### config.mk
export PLATFORM = asap7
export DESIGN_NAME = ws2812b_frame_arbiter
export DESIGN_NICKNAME = d
export VERILOG_FILES = /design/src/rtl/ws2812b_frame_arbiter.sv
export SDC_FILE = /design/constraint.sdc
export NUM_CORES = 1
export LEC_CHECK = 0
export BUFFER_PORTS_ARGS = -buffer_cell BUFx4_ASAP7_75t_R
export CORE_MARGIN = 0.5
export CORE_UTILIZATION = 30
export CORNER = TC
export DETAILED_ROUTE_END_ITERATION = 10
export SLEW_MARGIN = 40
export SYNTH_ARGS = -nofsm -noshare
export SYNTH_HDL_FRONTEND = slang
export SYNTH_SLANG_ARGS = --single-unit
### constraint.sdc
# times in ps, capacitances in fF
create_clock -name clk -period 250 [get_ports clk]
set_clock_uncertainty 15 [all_clocks]
set_input_delay 12.5 -clock clk [delete_from_list [all_inputs] [get_ports clk]]
set_output_delay 12.5 -clock clk [all_outputs]
set_load 2 [all_outputs]
### src/rtl/ws2812b_frame_arbiter.sv
// Frame-atomic round-robin arbiter sharing one WS2812B serializer between two pixel requesters.
// One cycle IDLE->grant latency, then combinational pass-through; led_ready is forwarded only to the owner.
module ws2812b_frame_arbiter #(
   parameter int TIMEOUT = 1024,
   parameter int CNT_W   = 10,
   parameter int PIX_W   = 8
) (
   input  logic             clk,
   input  logic             rst_n,
   input  logic [23:0]      r0_data,
   input  logic             r0_valid,
   input  logic             r0_latch,
   output logic             r0_ready,
   input  logic [23:0]      r1_data,
   input  logic             r1_valid,
   input  logic             r1_latch,
   output logic             r1_ready,
   output logic [23:0]      led_data,
   output logic             led_valid,
   output logic             led_latch,
   input  logic             led_ready,
   output logic [1:0]       grant,
   output logic             abort,
   output logic [PIX_W-1:0] frame_pixels
);

   typedef enum logic [1:0] {IDLE = 2'd0, G0 = 2'd1, G1 = 2'd2} state_t;

   localparam logic [CNT_W-1:0] TO_LAST = CNT_W'(TIMEOUT - 1);

   state_t           state, state_nxt;
   logic             last_served, last_nxt;
   logic             timeout_hit;
   logic             xfer;
   logic [CNT_W-1:0] idle_cnt;

   assign xfer = led_valid && led_ready;

   always_ff @(posedge clk) begin
      if (!rst_n) begin
         state        <= IDLE;
         last_served  <= 1'b1;
         idle_cnt     <= '0;
         frame_pixels <= '0;
         abort        <= 1'b0;
      end else begin
         state       <= state_nxt;
         last_served <= last_nxt;
         abort       <= timeout_hit;
         // Stalls (valid high, ready low) never advance the watchdog
         if (state == IDLE || xfer)
            idle_cnt <= '0;
         else if (!led_valid)
            idle_cnt <= idle_cnt + CNT_W'(1);
         if (state == IDLE && state_nxt != IDLE)
            frame_pixels <= '0;
         else if (xfer && frame_pixels != {PIX_W{1'b1}})
            frame_pixels <= frame_pixels + PIX_W'(1);
      end
   end

   always_comb begin
      state_nxt   = state;
      last_nxt    = last_served;
      timeout_hit = 1'b0;
      case (state)
         IDLE: begin
            if (r0_valid && (!r1_valid || last_served))
               state_nxt = G0;
            else if (r1_valid)
               state_nxt = G1;
         end
         G0, G1: begin
            if (xfer && led_latch) begin
               state_nxt = IDLE;
               last_nxt  = (state == G1);
            end else if (!led_valid && idle_cnt == TO_LAST) begin
               state_nxt   = IDLE;
               last_nxt    = (state == G1);
               timeout_hit = 1'b1;
            end
         end
         default: state_nxt = IDLE;
      endcase
   end

   always_comb begin
      led_data  = '0;
      led_valid = 1'b0;
      led_latch = 1'b0;
      r0_ready  = 1'b0;
      r1_ready  = 1'b0;
      grant     = 2'b00;
      case (state)
         G0: begin
            led_data  = r0_data;
            led_valid = r0_valid;
            led_latch = r0_latch;
            r0_ready  = led_ready;
            grant     = 2'b01;
         end
         G1: begin
            led_data  = r1_data;
            led_valid = r1_valid;
            led_latch = r1_latch;
            r1_ready  = led_ready;
            grant     = 2'b10;
         end
         default: ;
      endcase
   end

endmodule

==> run_results.csv, run 1 <==
group,metric,value,unit
status,outcome,"finished with violations",
status,violations,"negative setup slack",
floorplanning,die_w,9.44,um
sta,fin_crit,271,ps
cts,path_clk_slew,40,ps
worst_setup_path,crit_family,"simple AND/OR/NAND/NOR gates",
worst_setup_path,critical_path_class,"flop to flop",
finish,final_cell_area,40.5,um^2
synth,netlist.area_leader.share,0.300,
floorplanning,rows,31,
sta,clock.fmax,3690,MHz
finish,num-fill-cells,341,
worst_setup_path,worstSetupStartpointType,"flop",
synth,avgSynthCellArea,0.127,um^2
worst_setup_path,path_common_cell,"BUFx6f",
drt,drt-initial-drc-count,51,
finish,area_growth,89.4,%
drt,drc,0,
sta,rsz0062_at_grt,"true",
sta,fin_ws,-21.1,ps
min_path,hold_class,"input port to flop",
place,dp_hpwl,436,um
global_route,grt_pass1_vias,2082,
place,gp_congestion,0.496,
drt,wirelength,621,um
synth,synthDistinctLibCells,30,
worst_setup_path,cp_data_required_time,272,ps
synth,synth_nets,224,
cts,cts_tree,"built",
synth,yosys.area.top_type,"DFFHQNx1",
pwr,pwr-share-comb,0.523,
sta,fin_tns_setup,-653,ps
worst_setup_path,path_buf_inv,3,
drt,wire_per_inst,1.66,um
finish,ff_latch_area,6.42,um^2
synth,ys.flop_type,"DFFHQNx1",
cts,cts_root_buf,"BUFx2",
sta,relSlewSlack,0.874,
synth,ys_seq_area_frac,0.300,
pwr,p_switching,0.102,mW
synth,ys_ff_latch,22,
place,io_buffers,93,
pwr,switching_share,0.298,
worst_setup_path,slowest_stage,"DFFHQNx1",
cts,cts_sinks,22,
synth,postSynth.asyncResetShare,0,
sta,whs,8.55,ps
pwr,ir_drop,0.00272,V
place,place_area,34.6,um^2
synth,synth_area_leaders,"DFFHQNx1 30%, AO22x1 15%, AND3x1 6.1%",
cts,clockBufferDepth,2,
worst_setup_path,cpPeakStageDelay,62,ps
drt,drtAntennaViolNets,0,
floorplanning,design.portCount,94,
pwr,p_int,0.241,mW
sta,setup_viol,48,
drt,first_pass_iters,2,
floorplanning,start_util,0.305,
floorplanning,coreArea,70.1,um^2
cts,htreeDepth,1,
pwr,power_frac_seq,0.321,
worst_setup_path,crit_fanout,5,
finish,nets,369,
finish,fin_cells,375,
global_route,grt_max_degree,14,
place,dp_cells,344,
drt,vias,2180,
synth,syn-cell-area,21.4,um^2
worst_setup_path,endpoint_kind,"flop",
floorplanning,die_y,9.44,um
sta,drv_slew,0,
synth,ys_warn_count,1,
sta,worst_pin_slew,40.3,ps
floorplanning,die_area,89.2,um^2
finish,diodes,0,
synth,synthCells,169,
cts,cts_made_buffers,3,
flow_run,max_cap_violations,0,
worst_setup_path,arrival,293,ps
pwr,p_per_area,8480,nW/um^2
sta,hold_viol_final,0,
global_route,grt_pass1_wl,984,um
drt,viasPerCell,5.81,
cts,clk_latency,50,ps
pwr,total_leakage_power,50.3,nW
worst_setup_path,crit_chain,"BUFx3 > BUFx6f > AND3x4 > OR3x1 > BUFx6f > OR4x1 > AOI21x1",
finish,multi_input_area,15.2,um^2
global_route,grt-ovfl-total,0,
sta,fin_crit_sh,1.08,
pwr,p_clk_frac,0.156,
global_route,grt_usage,0.0867,
finish,drive_gt1_frac,0.712,
-- through the flow --
stage	utilization	total power [mW]	setup slack, ps
floorplan	-	0.177	-20.4
global placement	0.493	0.242	-11.7
detailed placement	0.493	0.242	-15.3
CTS	0.563	0.338	-21.3
global route	0.578	0.353	-29.1
finish	0.578	0.343	-21.1
-- what timing repair did --
action                                  4_1_cts  5_1_grt
endpoints found under the setup margin       43       51
gates resized for setup                     101        9
setup buffers                                14        5
pin swaps                                    37       16
hold endpoints to repair                      6        0
hold buffers                                  1        0
gates cloned                                  6        1
-- cell families (layout without fill, tap and decap cells) --
group | after synthesis | after routing | synth area share
simple gates | 61 | 67 | 0.271
xor+xnor | 4 | 4 | 0.0307
compound gates | 55 | 55 | 0.319
buf+inv | 27 | 165 | 0.0791
flops | 22 | 22 | 0.300
-- power by group through the flow --
stage / logic, mW / registers (mW) / clock network (mW)
final: 0.180 / 0.110 / 0.0535
after global routing: 0.185 / 0.110 / 0.0571
after CTS: 0.174 / 0.110 / 0.0538
after detailed placement: 0.126 / 0.116 / 0
after global placement: 0.127 / 0.116 / 0
after floorplan: 0.0620 / 0.115 / 0
-- worst paths after layout --
kind	from	depth (start not counted)	slack, ps	end
worst max-delay path	state[0]	7	-21	idle_cnt[8]
worst min-delay path	r0_valid	4	9	frame_pixels[3]
worst max register to register	state[0]	7	-21	idle_cnt[8]
worst min register to register	idle_cnt[8]	1	37	idle_cnt[8]
-- Yosys cell counts, types with 2 or more instances --
cell / number
OA21x2: 6
NOR3x1: 2
INVx1: 17
OA211x2: 11
XNOR2x2: 2
AND4x1: 2
OR2x2: 5
AO22x1: 24
BUFx6f: 3
DFFHQNx1: 22
NOR2x1: 7
NAND2x1: 7
AO21x1: 4
AND2x4: 2
BUFx2: 6
AOI21x1: 3
OAI21x1: 4
OR3x1: 6
OR4x1: 4
AND2x2: 8
AND3x1: 15
-- tightest hold or removal path, stage by stage --
cell and delay (ps):
BUFx4 22, NOR2x1 9, OA21x2 31, AND3x1 19
-- placed cells by master (no fill, tap or decap) --
cell	Yosys	routed
NOR3x2	0	1
XNOR2x2	2	2
OAI22x1	1	1
OAI21x1	4	4
AND2x6	0	2
XNOR2x1	1	1
AO211x2	1	1
OA21x2	6	6
AO21x1	4	4
OR3x1	6	6
AO22x2	0	24
BUFx3	0	36
NAND2x1	7	7
AND4x2	0	1
DFFHQNx1	22	22
BUFx4	0	64
INVx4	0	2
AO31x2	1	1
AND2x2	8	6
OR2x2	5	5
BUFx6f	3	37
AOI21x1	3	3
AND2x4	2	8
BUFx2	6	5
NAND3x1	1	1
OR4x1	4	4
NOR2x1	7	6
BUFx12f	0	1
AND4x1	2	1
AND3x4	0	3
NOR3x1	2	1
XOR2x2	1	1
OA211x2	11	11
BUFx4f	0	4
INVx1	17	16
AND3x1	15	12
AND3x2	1	1
NOR2x2	0	1
OR5x1	1	1
-- routing by layer --
metal / wire length (um) / vias to the layer above / global-route usage / part of all wire
M1: - / 903 / - / -
M2: 257 / 1118 / 0.214 / 0.41
M3: 262 / 129 / 0.160 / 0.42
M4: 78 / 28 / 0.0232 / 0.13
M5: 24 / 2 / 0.0270 / 0.039
M6: 0 / 0 / 0 / 0
M7: 0 / - / 0 / 0
-- final cells by class --
cell class	count	share of cell area
inverter	18	0.0216
multi-input combinational	126	0.376
clock buffer	4	0.00828
tap	62	0.0446
sequential	22	0.158
timing repair buffer	143	0.391
-- sequential cells by signal, summed over array words and instances (netlist names) --
| name | cells |
|---|---|
| idle_cnt | 10 |
| frame_pixels | 8 |
| state | 2 |
| abort | 1 |
| last_served | 1 |
Power figures use the tool's default switching activity.
==> run 2, diff against run 1 <==
--- a/config.mk
+++ b/config.mk
@@ -7,9 +7,10 @@
 export LEC_CHECK = 0
 export BUFFER_PORTS_ARGS = -buffer_cell BUFx4_ASAP7_75t_R
 export CORE_MARGIN = 0.5
-export CORE_UTILIZATION = 30
+export CORE_UTILIZATION = 42
 export CORNER = TC
 export DETAILED_ROUTE_END_ITERATION = 10
+export PLACE_DENSITY = 0.79
 export SLEW_MARGIN = 40
 export SYNTH_ARGS = -nofsm -noshare
 export SYNTH_HDL_FRONTEND = slang
==> constraint.sdc (replaced) <==
# times in ps, capacitances in fF
create_clock -name clk -period 225 [get_ports clk]
set_clock_uncertainty 15 [all_clocks]
set_input_delay 11.25 -clock clk [delete_from_list [all_inputs] [get_ports clk]]
set_output_delay 11.25 -clock clk [all_outputs]
set_load 2 [all_outputs]
==> run 2 against run 1 <==
The flow still finishes with violations (negative setup slack). Register-to-register slack got worse by 28 ps. Sequential power rose by 13%. Design area shrank 0.29%. Core utilization is 24 points higher. Critical path type is now flop to output port. Hold slack gained 0.55 ps. First-iteration DRC count increased by 24%. Sequential share of layout area about the same. Clock power increased by 7.7%. Via count increased by 7.8%. Cell count is 2.1% lower.
==> run_results.csv, run 2 (same netlist as run 1, synthesis figures left out) <==
group,metric,value,unit
pwr,ir_drop,0.00283,V
worst_setup_path,crit_chain,"AND2x4 > AND2x4 > BUFx6f > BUFx6f > OR2x2 > BUFx6f",
min_path,worstHoldStart,"r1_valid",
sta,fin_crit_sh,1.24,
global_route,grtUsagem4,0.0485,
global_route,grt-ovfl-total,0,
finish,largestRegisters,"idle_cnt (10), frame_pixels (8), state (2)",
worst_setup_path,arrival,253,ps
floorplanning,die_area,66.2,um^2
sta,hold_viol_final,0,
global_route,grt_max_degree,14,
cts,path_clk_slew,39,ps
cts,cts_sinks,22,
sta,fin_ws,-54.5,ps
sta,worst_pin_slew,55.3,ps
finish,final_cell_mix,"63 x BUFx4, 47 x BUFx6f, 34 x BUFx3",
finish,drive_gt1_frac,0.714,
place,dp_cells,341,
min_path,hold_class,"input port to flop",
cts,clk_latency,49,ps
drt,drt-initial-drc-count,63,
sta,fin_crit,280,ps
floorplanning,die_w,8.14,um
cts,htreeDepth,1,
global_route,grt_usage,0.121,
cts,cts_made_buffers,3,
global_route,busiest_layer,"M2",
worst_setup_path,crit_family,"flip-flops",
finish,fin_cells,367,
worst_setup_path,path_common_cell,"BUFx6f",
sta,drv_slew,0,
finish,area_growth,88.8,%
worst_setup_path,cpPeakStageDelay,78,ps
worst_setup_path,rr_startpoint,"state[1]",
worst_setup_path,path_buf_inv,3,
drt,viasPerCell,6.40,
finish,largest_register_ffs,10,
sta,rsz0062_at_grt,"true",
floorplanning,design.portCount,94,
floorplanning,coreArea,49.7,um^2
cts,cts_root_buf,"BUFx2",
cts,clockBufferDepth,2,
drt,first_pass_iters,2,
drt,drtAntennaViolNets,0,
global_route,grt_use_m3,0.239,
sta,relSlewSlack,0.827,
sta,whs,9.10,ps
drt,drc,0,
drt,wire_per_inst,1.80,um
worst_setup_path,cp_data_required_time,199,ps
floorplanning,rows,26,
worst_setup_path,worstSetupStartpointType,"flop",
worst_setup_path,rr_worst_depth,6,
global_route,grt_pass1_vias,2158,
finish,final_common_cell,"BUFx4",
finish,final_cell_area,40.4,um^2
status,violations,"negative setup slack",
sta,clock.fmax,3580,MHz
sta,setup_viol,52,
worst_setup_path,critical_path_class,"flop to output port",
flow_run,max_cap_violations,0,
pwr,finalPower,0.387,mW
floorplanning,die_y,8.14,um
worst_setup_path,endpoint_kind,"output port",
min_path,hold_path_end,"frame_pixels[5]",
finish,diodes,0,
cts,cts_tree,"built",
place,io_buffers,93,
status,outcome,"finished with violations",
drt,wirelength,662,um
floorplanning,start_util,0.431,
sta,fin_tns_setup,-2303,ps
worst_setup_path,slowest_stage,"DFFHQNx1",
pwr,total_leakage_power,50.8,nW
drt,vias,2350,
worst_setup_path,r2r_setup_slack,-49,ps
place,dp_slack,-43.9,ps
min_path,holdPathStages,4,
worst_setup_path,rr_endpoint,"idle_cnt[2]",
finish,final_util,0.813,
finish,nets,371,
worst_setup_path,worstSetupPathDepth,6,
global_route,grt_pass1_wl,1020,um
place,gp_congestion,0.565,
finish,top_register,"idle_cnt",
worst_setup_path,crit_fanout,4,
global_route,m2_usage,0.274,
place,place_area,35.0,um^2
place,dp_hpwl,467,um
pwr,p_per_area,9580,nW/um^2
-- run 2: changes by cell type in the layout (fill, tap and decap cells not counted), moves of 2 or more --
cell / previous run / this run
NAND2x2: 0 / 2
NAND2x1: 7 / 5
BUFx6f: 37 / 47
AND2x4: 8 / 5
BUFx3: 36 / 34
-- run 2: worst max-delay path by stage --
| stage | start | to | slack (ps) |
|---|---|---|---|
| floorplan | frame_pixels[1] | frame_pixels[4] | -45 |
| global placement | state[1] | idle_cnt[2] | -40 |
| detailed placement | state[1] | idle_cnt[2] | -44 |
| CTS | state[1] | led_data[16] | -54 |
| global route | state[1] | led_valid | -61 |
| finish | state[1] | led_valid | -55 |
-- run 2: worst reg2reg max path, stage delays in order (launching register included) --
cell and delay [ps]:
DFFHQNx1 78, AND2x4 31, AND2x4 19, BUFx6f 16
OR4x1 46, XOR2x2 38, AND2x2 20
-- run 2: timing repair --
| action | 4_1_cts | 5_1_grt |
|---|---|---|
| hold endpoints to repair | 5 | 0 |
| setup buffers | 8 | 6 |
| gates resized for setup | 106 | 14 |
| hold buffers | 1 | 0 |
| endpoints found under the setup margin | 52 | 52 |
| gates cloned | 6 | 1 |
| pin swaps | 20 | 10 |
-- run 2: where the power goes --
| part | leakage (nW) | total (mW) | internal, mW | switching [mW] |
|---|---|---|---|---|
| combinational | 45.6 | 0.206 | 0.131 | 0.0743 |
| clock | 0.341 | 0.0576 | 0.0219 | 0.0357 |
| sequential | 4.83 | 0.124 | 0.120 | 0.00339 |
| total | 50.8 | 0.387 | 0.273 | 0.113 |
-- run 2: metal layers --
metal,wire length [um],vias up
M1,-,907
M2,235,1210
M3,308,208
M4,103,25
M5,15,0
M6,0,0
M7,0,-
-- run 2: final cells by class --
cell class / count / area, um^2
Inverter: 18 / 0.846
Timing Repair Buffer: 148 / 16.7
Clock buffer: 4 / 0.335
Multi-Input combinational cell: 123 / 14.6
Fill cell: 215 / 9.27
Tap cell: 52 / 1.52
Sequential cell: 22 / 6.42
==> run 3, diff against run 2 <==
--- a/config.mk
+++ b/config.mk
@@ -5,8 +5,9 @@
 export SDC_FILE = /design/constraint.sdc
 export NUM_CORES = 1
 export LEC_CHECK = 0
+export ABC_AREA = 1
 export BUFFER_PORTS_ARGS = -buffer_cell BUFx4_ASAP7_75t_R
-export CORE_MARGIN = 0.5
+export CORE_MARGIN = 0.75
 export CORE_UTILIZATION = 42
 export CORNER = TC
 export DETAILED_ROUTE_END_ITERATION = 10
==> run 3 against run 2 <==
The flow still finishes with violations (negative setup slack). Register-to-register slack worse by 6 ps. Hold slack got worse by 7.3 ps. Combinational power shrank 20%.
==> run_results.csv, run 3 <==
group,metric,value,unit
status,outcome,"finished with violations",
status,violations,"negative setup slack",
finish,diodes,0,
sta,hold_viol_final,0,
sta,relSlewSlack,0.830,
worst_setup_path,crit_chain,"INVx4 > BUFx6f > NOR2x2 > BUFx6f > AO22x1 > BUFx4",
sta,drv_slew,0,
place,dp_slack,-60.8,ps
finish,largest_register_ffs,10,
worst_setup_path,worstSetupStartpointType,"flop",
drt,wire_per_inst,1.56,um
cts,cts_sinks,22,
cts,cts_tree,"built",
drt,wirelength,579,um
sta,clock.fmax,3530,MHz
finish,final_common_cell,"BUFx4",
worst_setup_path,path_common_cell,"BUFx6f",
synth,synth_area_leaders,"DFFHQNx1 30%, AO22x1 15%, AOI21x1 7.6%",
cts,clk_latency,49,ps
drt,first_pass_iters,2,
finish,drive_gt1_frac,0.627,
pwr,total_leakage_power,46.3,nW
cts,cts_root_buf,"BUFx2",
drt,drc,0,
cts,htreeDepth,1,
synth,syn-cell-area,21.5,um^2
pwr,ir_drop,0.00309,V
worst_setup_path,critical_path_class,"flop to output port",
sta,fin_crit_sh,1.26,
pwr,finalPower,0.338,mW
worst_setup_path,arrival,257,ps
global_route,grt_pass1_wl,946,um
synth,avgSynthCellArea,0.123,um^2
floorplanning,design.portCount,94,
finish,final_cell_mix,"71 x BUFx4, 40 x BUFx3, 28 x BUFx6f",
drt,drt-initial-drc-count,6,
floorplanning,start_util,0.429,
sta,worst_pin_slew,54.5,ps
finish,num-fill-cells,230,
finish,largestRegisters,"idle_cnt (10), frame_pixels (8), state (2)",
sta,setup_viol,52,
sta,fin_ws,-58.7,ps
synth,synth_common_cells,"24 x AO22x1, 24 x INVx1, 22 x DFFHQNx1",
global_route,grt_pass1_vias,2063,
floorplanning,coreArea,50.0,um^2
synth,ys.flop_type,"DFFHQNx1",
drt,vias,2124,
drt,viasPerCell,5.73,
synth,synthDistinctLibCells,25,
finish,top_register,"idle_cnt",
worst_setup_path,slowest_stage,"DFFHQNx2",
global_route,grt_max_degree,26,
floorplanning,die_w,8.65,um
synth,ys_warn_count,1,
cts,clockBufferDepth,2,
synth,postSynth.asyncResetShare,0,
worst_setup_path,endpoint_kind,"output port",
finish,nets,375,
synth,yosys.area.top_type,"DFFHQNx1",
finish,multi_input_area,13.8,um^2
finish,ff_latch_area,6.43,um^2
floorplanning,rows,26,
sta,fin_tns_setup,-2410,ps
cts,path_clk_slew,40,ps
floorplanning,die_area,74.9,um^2
worst_setup_path,cp_data_required_time,199,ps
min_path,hold_class,"input port to flop",
finish,area_growth,82.2,%
sta,fin_crit,284,ps
place,io_buffers,93,
worst_setup_path,cpPeakStageDelay,78,ps
drt,drtAntennaViolNets,0,
synth,ys_ff_latch,22,
cts,cts_made_buffers,3,
global_route,grt-ovfl-total,0,
synth,ys_seq_area_frac,0.299,
worst_setup_path,crit_fanout,14,
flow_run,max_cap_violations,0,
synth,synth_nets,230,
pwr,p_per_area,8630,nW/um^2
place,dp_hpwl,471,um
global_route,grt_usage,0.0965,
synth,synthCells,175,
synth,netlist.area_leader.share,0.299,
floorplanning,die_y,8.65,um
place,gp_congestion,0.521,
sta,rsz0062_at_grt,"true",
## run 3: cell count changes after synthesis, moves of 3 or more
| cell | previous run | this run |
|---|---|---|
| NAND2x1 | 7 | 14 |
| INVx1 | 17 | 24 |
| AOI21x1 | 3 | 14 |
| AND3x1 | 15 | 11 |
| AND2x2 | 8 | 4 |
| OA211x2 | 11 | 4 |
| OR4x1 | 4 | 0 |
| NOR2x1 | 7 | 16 |
| XOR2x2 | 1 | 4 |
| OR2x2 | 5 | 2 |
## run 3: layout make-up
type                    count  share of cell area
clock buffers               4             0.00745
inverters                  28              0.0369
multi-input cells         119               0.352
flip-flops and latches     22               0.164
well taps                  52              0.0387
repair buffers            146               0.401
## run 3: cell families after synthesis
family / Yosys count / share of synthesized area
compound gates: 56 / 0.312
xor+xnor: 4 / 0.0299
buf+inv: 34 / 0.0855
flops: 22 / 0.299
simple gates: 59 / 0.274
## run 3: through the flow
stage          hold slack (ps)  instance area, um^2   util  cells
6_report                  1.76                 39.1  0.782    371
5_1_grt                   5.87                 39.1  0.782    371
4_1_cts                   3.36                 38.5  0.769    369
3_5_place_dp              38.5                 36.0  0.719    357
3_3_place_gp              38.3                 36.0  0.719    357
2_1_floorplan             7.46                 21.5      -    175
## run 3: what timing repair did
item | in CTS | in global routing
resized for setup | 67 | 15
cloned | 1 | 0
hold buffers | 2 | 0
setup buffers | 5 | 2
hold endpoints to repair | 10 | 0
pin swaps | 9 | 6
endpoints found under the setup margin | 52 | 52
## run 3: final timing paths
kind | start | endpoint | slack, ps | cells after the start
max reg2reg | state[1] | frame_pixels[5] | -55 | 9
min reg2reg | idle_cnt[8] | idle_cnt[8] | 49 | 2
min | r1_latch | abort | 2 | 5
max | state[1] | led_data[3] | -59 | 6
## run 3: report_power, final
part           leakage [nW]  internal [mW]  switching (mW)
Clock                 0.273         0.0182          0.0352
Combinational          41.2          0.100          0.0641
Sequential             4.88          0.118         0.00184
## run 3: worst max-delay path: cells and delay by family, from the launching register on
| family | cells | cell delay, ps |
|---|---|---|
| AO/OA/AOI/OAI | 1 | 28 |
| AND/OR/NAND/NOR | 1 | 14 |
| flip-flops | 1 | 78 |
| buffers and inverters | 4 | 90 |
## run 3: metal layers
metal	part of all wire	track usage	vias up	routed length, um
M5	0.021	0.0149	0	12
M4	0.13	0.0343	18	76
M1	-	-	882	-
M6	0	0	0	0
M7	0	0	-	0
M2	0.40	0.225	1083	233
M3	0.44	0.191	141	257
